<file path="config.mk">
export PLATFORM = ihp-sg13g2
export DESIGN_NAME = if_id_decode
export DESIGN_NICKNAME = d
export VERILOG_FILES = /design/src/rtl/if_id_decode_pkg.sv /design/src/rtl/if_id_decode_register_file.sv /design/src/rtl/if_id_decode.sv
export SDC_FILE = /design/constraint.sdc
export NUM_CORES = 2
export LEC_CHECK = 0
export BUFFER_PORTS_ARGS = -buffer_cell sg13g2_buf_2
export CELL_PAD_IN_SITES_DETAIL_PLACEMENT = 1
export CELL_PAD_IN_SITES_GLOBAL_PLACEMENT = 2
export CORE_ASPECT_RATIO = 0.75
export CORE_UTILIZATION = 46
export DETAILED_ROUTE_END_ITERATION = 6
export GPL_ROUTABILITY_DRIVEN = 0
export PLACE_DENSITY_LB_ADDON = 0.1
export SLEW_MARGIN = 20
export SYNTH_ARGS = -nofsm -noshare
export SYNTH_HDL_FRONTEND = slang
export SYNTH_SLANG_ARGS = --single-unit
</file>
<file path="constraint.sdc">
create_clock -name clk -period 2 [get_ports clk]
set_input_delay 0.4 -clock clk [delete_from_list [all_inputs] [get_ports clk]]
set_output_delay 0.4 -clock clk [all_outputs]
set_load 0.05 [all_outputs]
</file>
<file path="src/rtl/if_id_decode_pkg.sv">
// if_id_decode_pkg: shared widths, field positions and helpers for the IF/ID decode stage
package if_id_decode_pkg;
   localparam int DATA_W     = 32;
   localparam int REG_ADDR_W = 5;
   localparam int NUM_REGS   = 2 ** REG_ADDR_W;
   localparam int OPCODE_W   = 6;
   localparam int FUNCT_W    = 6;
   localparam int OPCODE_LSB = 26;
   localparam int RS_LSB     = 21;
   localparam int RT_LSB     = 16;
   localparam int RD_LSB     = 11;
   localparam logic [DATA_W-1:0]     NOP_INSTR = '0;
   localparam logic [REG_ADDR_W-1:0] REG_ZERO  = '0;

   function automatic logic [DATA_W-1:0] sign_ext16(input logic [15:0] imm);
      return {{(DATA_W-16){imm[15]}}, imm};
   endfunction
endpackage

</file>
<file path="src/rtl/if_id_decode_register_file.sv">
// register_file: 32x32 register file, 2 combinational reads, 1 sync write, $zero, write-through
//  clk, rst (async active-low clear); i_we/i_wa/i_wd write port; i_ra1/i_ra2 -> o_rd1/o_rd2
module register_file
   import if_id_decode_pkg::*;
(
   input  logic                  clk,
   input  logic                  rst,
   input  logic                  i_we,
   input  logic [REG_ADDR_W-1:0] i_wa,
   input  logic [DATA_W-1:0]     i_wd,
   input  logic [REG_ADDR_W-1:0] i_ra1,
   input  logic [REG_ADDR_W-1:0] i_ra2,
   output logic [DATA_W-1:0]     o_rd1,
   output logic [DATA_W-1:0]     o_rd2
);
   logic [DATA_W-1:0] regs_q [NUM_REGS];
   logic [DATA_W-1:0] regs_d [NUM_REGS];
   logic              wr_hit;

   assign wr_hit = i_we && (i_wa != REG_ZERO);

   always_comb begin
      regs_d = regs_q;
      if (wr_hit) regs_d[i_wa] = i_wd;
   end

   always_ff @(posedge clk or negedge rst) begin
      if (!rst) begin
         for (int i = 0; i < NUM_REGS; i++) regs_q[i] <= '0;
      end else begin
         regs_q <= regs_d;
      end
   end

   // Same-cycle WB write is forwarded so ID sees the value being written this cycle
   assign o_rd1 = (i_ra1 == REG_ZERO) ? '0 : (wr_hit && i_wa == i_ra1) ? i_wd : regs_q[i_ra1];
   assign o_rd2 = (i_ra2 == REG_ZERO) ? '0 : (wr_hit && i_wa == i_ra2) ? i_wd : regs_q[i_ra2];
endmodule

</file>
<file path="src/rtl/if_id_decode.sv">
// if_id_decode: IF/ID latch with stall/flush, field decode, register read and sign extension
//  clk, rst (async active-low); i_IF {PC+4, instr}; i_IF_ID_write stall control; i_flush squash;
//  i_RegWrite/i_write_reg/i_write_data WB port; outputs: latched pc/instr/valid, fields, reads, imm
module if_id_decode
   import if_id_decode_pkg::*;
(
   input  logic                  clk,
   input  logic                  rst,
   input  logic [2*DATA_W-1:0]   i_IF,
   input  logic                  i_IF_ID_write,
   input  logic                  i_flush,
   input  logic                  i_RegWrite,
   input  logic [REG_ADDR_W-1:0] i_write_reg,
   input  logic [DATA_W-1:0]     i_write_data,
   output logic [DATA_W-1:0]     o_pc_plus4,
   output logic [DATA_W-1:0]     o_instr,
   output logic                  o_valid,
   output logic [OPCODE_W-1:0]   o_opcode,
   output logic [FUNCT_W-1:0]    o_funct,
   output logic [REG_ADDR_W-1:0] o_rs,
   output logic [REG_ADDR_W-1:0] o_rt,
   output logic [REG_ADDR_W-1:0] o_rd,
   output logic [DATA_W-1:0]     o_read_data_1,
   output logic [DATA_W-1:0]     o_read_data_2,
   output logic [DATA_W-1:0]     o_sign_ext
);
   logic [DATA_W-1:0] pc_q, pc_d, instr_q, instr_d;
   logic              valid_q, valid_d;

   // Flush beats stall: a squashed slot must not survive a held latch
   always_comb begin
      pc_d    = i_flush ? '0 : i_IF_ID_write ? i_IF[2*DATA_W-1:DATA_W] : pc_q;
      instr_d = i_flush ? NOP_INSTR : i_IF_ID_write ? i_IF[DATA_W-1:0] : instr_q;
      valid_d = i_flush ? 1'b0 : i_IF_ID_write ? 1'b1 : valid_q;
   end

   always_ff @(posedge clk or negedge rst) begin
      if (!rst) begin
         pc_q    <= '0;
         instr_q <= NOP_INSTR;
         valid_q <= 1'b0;
      end else begin
         pc_q    <= pc_d;
         instr_q <= instr_d;
         valid_q <= valid_d;
      end
   end

   assign o_pc_plus4 = pc_q;
   assign o_instr    = instr_q;
   assign o_valid    = valid_q;
   assign o_opcode   = instr_q[OPCODE_LSB +: OPCODE_W];
   assign o_funct    = instr_q[FUNCT_W-1:0];
   assign o_rs       = instr_q[RS_LSB +: REG_ADDR_W];
   assign o_rt       = instr_q[RT_LSB +: REG_ADDR_W];
   assign o_rd       = instr_q[RD_LSB +: REG_ADDR_W];
   assign o_sign_ext = sign_ext16(instr_q[15:0]);

   register_file u_rf (
      .clk   (clk),
      .rst   (rst),
      .i_we  (i_RegWrite),
      .i_wa  (i_write_reg),
      .i_wd  (i_write_data),
      .i_ra1 (o_rs),
      .i_ra2 (o_rt),
      .o_rd1 (o_read_data_1),
      .o_rd2 (o_read_data_2)
   );
endmodule
</file>
==> impl_metrics.py <==
metrics = {
    "status": {
        "status": "finished, violations left",
        "violations": "max-fanout violations, negative setup slack",
    },
    "cells_and_area": {
        "nNetsFinal": 5922,
        "fill_cells": 12600,
        "area.growth.synth_to_final_pct": 25.3,
        "multiInputGateArea_sq_um": 47700,
        "final_cell_area_sq_um": 134000,
        "final-seq-area_sq_um": 51800,
        "drive_above_1_share": 0.261,
        "num_antenna_cells": 0,
    },
    "drt": {
        "vias_per_cell": 7.61,
        "wl_metal4_um": 10400,
        "drtAntennaViolNets": 0,
        "wirelength_um": 334000,
        "drt_iter0_markers": 2932,
        "drt_first_pass_iters": 5,
        "wl_per_cell_um": 57.4,
        "wl_metal3_um": 162000,
        "drcViolationCount": 0,
        "vias": 44300,
        "drt-metal2-wl_um": 161000,
    },
    "sta": {
        "slew_viol_final": 0,
        "rsz0062_at_grt": "true",
        "setup_viol": 64,
        "fin_crit_sh": 1.28,
        "fanout_violations": 1,
        "hold_viol": 0,
        "fmax_mhz": 391,
        "timing.setup.tns_ns": -25.92,
        "fin_skew_ns": 0,
        "maxSlewHeadroom": 0.844,
        "setup_ws_ns": -0.555,
        "tightest_slew_ns": 0.392,
        "period_needed_ns": 2.55,
    },
    "min_path": {
        "min_from": "i_IF[13]",
        "hold_end": "o_instr[13]",
        "holdPathStages": 3,
        "hold_class": "in2reg",
    },
    "placed_design": {
        "port_buffers": 293,
        "placed_area_sq_um": 117000,
        "dp_hpwl_um": 253000,
    },
    "yosys": {
        "syn_inst": 4502,
        "synth_top_area_frac": 0.483,
        "synth_seq_cells": 1057,
        "ys.flop_type": "dfrbpq_1",
        "syn_nets": 4608,
        "yosysTopAreaCell": "dfrbpq_1",
        "synthTopCellsByCount": "dfrbpq_1 (1,057), mux2_1 (1,051), mux4_1 (398)",
        "ys_seq_area_frac": 0.483,
        "ys_types": 39,
        "synth_area_leaders": "dfrbpq_1 (48%), mux2_1 (18%), mux4_1 (14%)",
        "ys_warn_count": 1,
        "syn_avg_cell_area_sq_um": 23.8,
        "synth_most_common_cell": "dfrbpq_1",
        "netlist_area_sq_um": 107000,
    },
    "cts": {
        "ctsHoldBuffers": 0,
        "numCtsBuffers": 182,
        "clk_path_buf_depth": 4,
        "cts_tree": "built",
        "clock-sinks": 1057,
        "clkLatencyLatePin_ns": 0.44,
        "clk_pin_slew_ns": 0.03,
        "root_buffer": "buf_16",
        "cts_max_level": 5,
    },
    "die": {
        "ios": 294,
        "die_area_sq_um": 269000,
        "core_sq_um": 232000,
        "die_w_um": 593,
        "die_h_um": 453,
        "initial_core_util": 0.463,
        "nWellTaps": 0,
        "rows": 110,
    },
    "setup_path": {
        "reg2regPathDepth": 8,
        "worst_setup_path_end_kind": "primary output",
        "crit_type": "reg2out",
        "required_ns": 1.60,
        "path_max_fanout": 8,
        "reg2reg_slack_ns": 0.70,
        "crit_arrival_ns": 2.15,
        "rr_endpoint": "o_instr[16]",
        "start_kind": "flip-flop",
        "rr_startpoint": "o_instr[16]",
    },
    "power_and_ir_drop": {
        "p_sw_frac": 0.203,
        "power.share.sequential": 0.536,
        "clock_power_share": 0.311,
        "max-vdd-ir-drop_mv": 14.1,
        "p_int_mw": 53.2,
        "power.leakage_nw": 6970,
        "p_comb_frac": 0.153,
        "power_switching_mw": 13.5,
        "power_density_nw_per_um2": 497,
        "design_power_total_mw": 66.8,
    },
    "global_routing": {
        "grt_pass1_vias": 47000,
        "grt_max_degree": 17,
        "grt_pass1_wl_um": 456000,
        "track_usage": 0.156,
        "grt_overflow": 0,
        "antenna_found_initial": 0,
    },
    "run": {
        "timing.max_cap.violations": 0,
    },
}
metal layers:
layer | vias up | track usage | part of all wire
Metal1 | 20600 | - | -
Metal2 | 22600 | 0.350 | 0.48
Metal3 | 1095 | 0.275 | 0.49
Metal4 | 13 | 0.00520 | 0.031
Metal5 | - | 0 | 0.00061
cell usage in the layout (no fill, tap or decap), drive strengths merged:
| cell type | netlist | final |
|---|---|---|
| a21o | 7 | 7 |
| nor2b | 19 | 19 |
| nand3 | 21 | 21 |
| buf | 602 | 1920 |
| nor4 | 36 | 36 |
| dfrbpq | 1057 | 1057 |
| xnor2 | 7 | 7 |
| nor2 | 141 | 141 |
| and4 | 1 | 1 |
| nand3b | 6 | 6 |
| and2 | 18 | 18 |
| nand4 | 12 | 12 |
| inv | 56 | 57 |
| xor2 | 3 | 3 |
| a21oi | 143 | 143 |
| a221oi | 91 | 91 |
| or4 | 2 | 2 |
| nand2b | 151 | 151 |
| or2 | 6 | 6 |
| or3 | 12 | 12 |
| nand2 | 241 | 241 |
| mux4 | 398 | 398 |
| nor3 | 69 | 69 |
| a22oi | 108 | 108 |
| mux2 | 1051 | 1051 |
| and3 | 4 | 4 |
| o21ai | 240 | 240 |
state kept, by name, indices dropped and copies added, names as in the netlist:
name and cells:
o_pc_plus4 32, u_rf.regs_q 992, o_valid 1, o_instr 32
power by group through the flow:
stage | combinational [mW] | sequential [mW] | clock [mW]
global placement | 8.91 | 35.8 | 0
global route | 10.7 | 36.1 | 21.5
finish | 10.2 | 35.8 | 20.8
CTS | 9.82 | 35.7 | 20.7
floorplan | 6.24 | 35.2 | 0
detailed placement | 9.01 | 35.9 | 0
repair_timing:
action                                  4_1_cts  5_1_grt
endpoints found under the setup margin       66       64
resized for setup                           619      210
setup buffers                               123       97
endpoints found under the hold margin         0        0
pin swaps                                   174      159
kinds of logic after synthesis:
| logic type | synth area share |
|---|---|
| buf+inv | 0.0822 |
| flops | 0.483 |
| xor+xnor | 0.00135 |
| simple gates | 0.0582 |
| compound gates | 0.0565 |
| mux | 0.319 |
area by class of cell:
| type | instances | area share |
|---|---|---|
| clock buffer | 188 | 0.0635 |
| timing repair buffer | 1732 | 0.194 |
| multi-input combinational | 2787 | 0.355 |
| clock inverter | 1 | 0.0000405 |
| sequential | 1057 | 0.385 |
| inverter | 56 | 0.00251 |
worst max-delay path, stage by stage (launching register included):
cell      delay (ns)
dfrbpq_2        0.23
buf_8           0.11
buf_8           0.07
buf_8           0.06
buf_16          0.06
buf_16          0.07
buf_16          0.08
mux4_1          0.23
a22oi_1         0.10
nand4_1         0.26
nand2_2         0.19
o21ai_1         0.13
buf_4           0.14
metrics by stage:
| step | std cells | setup slack (ns) | hold WS, ns | util |
|---|---|---|---|---|
| floorplan | 4502 | -0.0370 | 0.271 | - |
| global placement | 5455 | -0.419 | 0.283 | 0.505 |
| detailed placement | 5456 | -0.603 | 0.289 | 0.505 |
| CTS | 5751 | -0.681 | 0.0185 | 0.570 |
| global route | 5821 | -0.745 | 0.0149 | 0.580 |
| finish | 5821 | -0.555 | 0.134 | 0.580 |
worst max-delay path by stage:
stage	cells past startpoint	from	slack, ns	endpoint
floorplan	8	i_write_reg[1]	-0.04	o_read_data_2[19]
global placement	12	i_write_reg[3]	-0.42	o_read_data_1[29]
detailed placement	9	o_instr[16]	-0.60	o_read_data_2[13]
CTS	11	o_instr[18]	-0.68	o_read_data_2[3]
global route	12	o_instr[18]	-0.75	o_read_data_2[3]
finish	12	o_instr[16]	-0.55	o_read_data_2[22]
(Power assumes the default switching activity.)
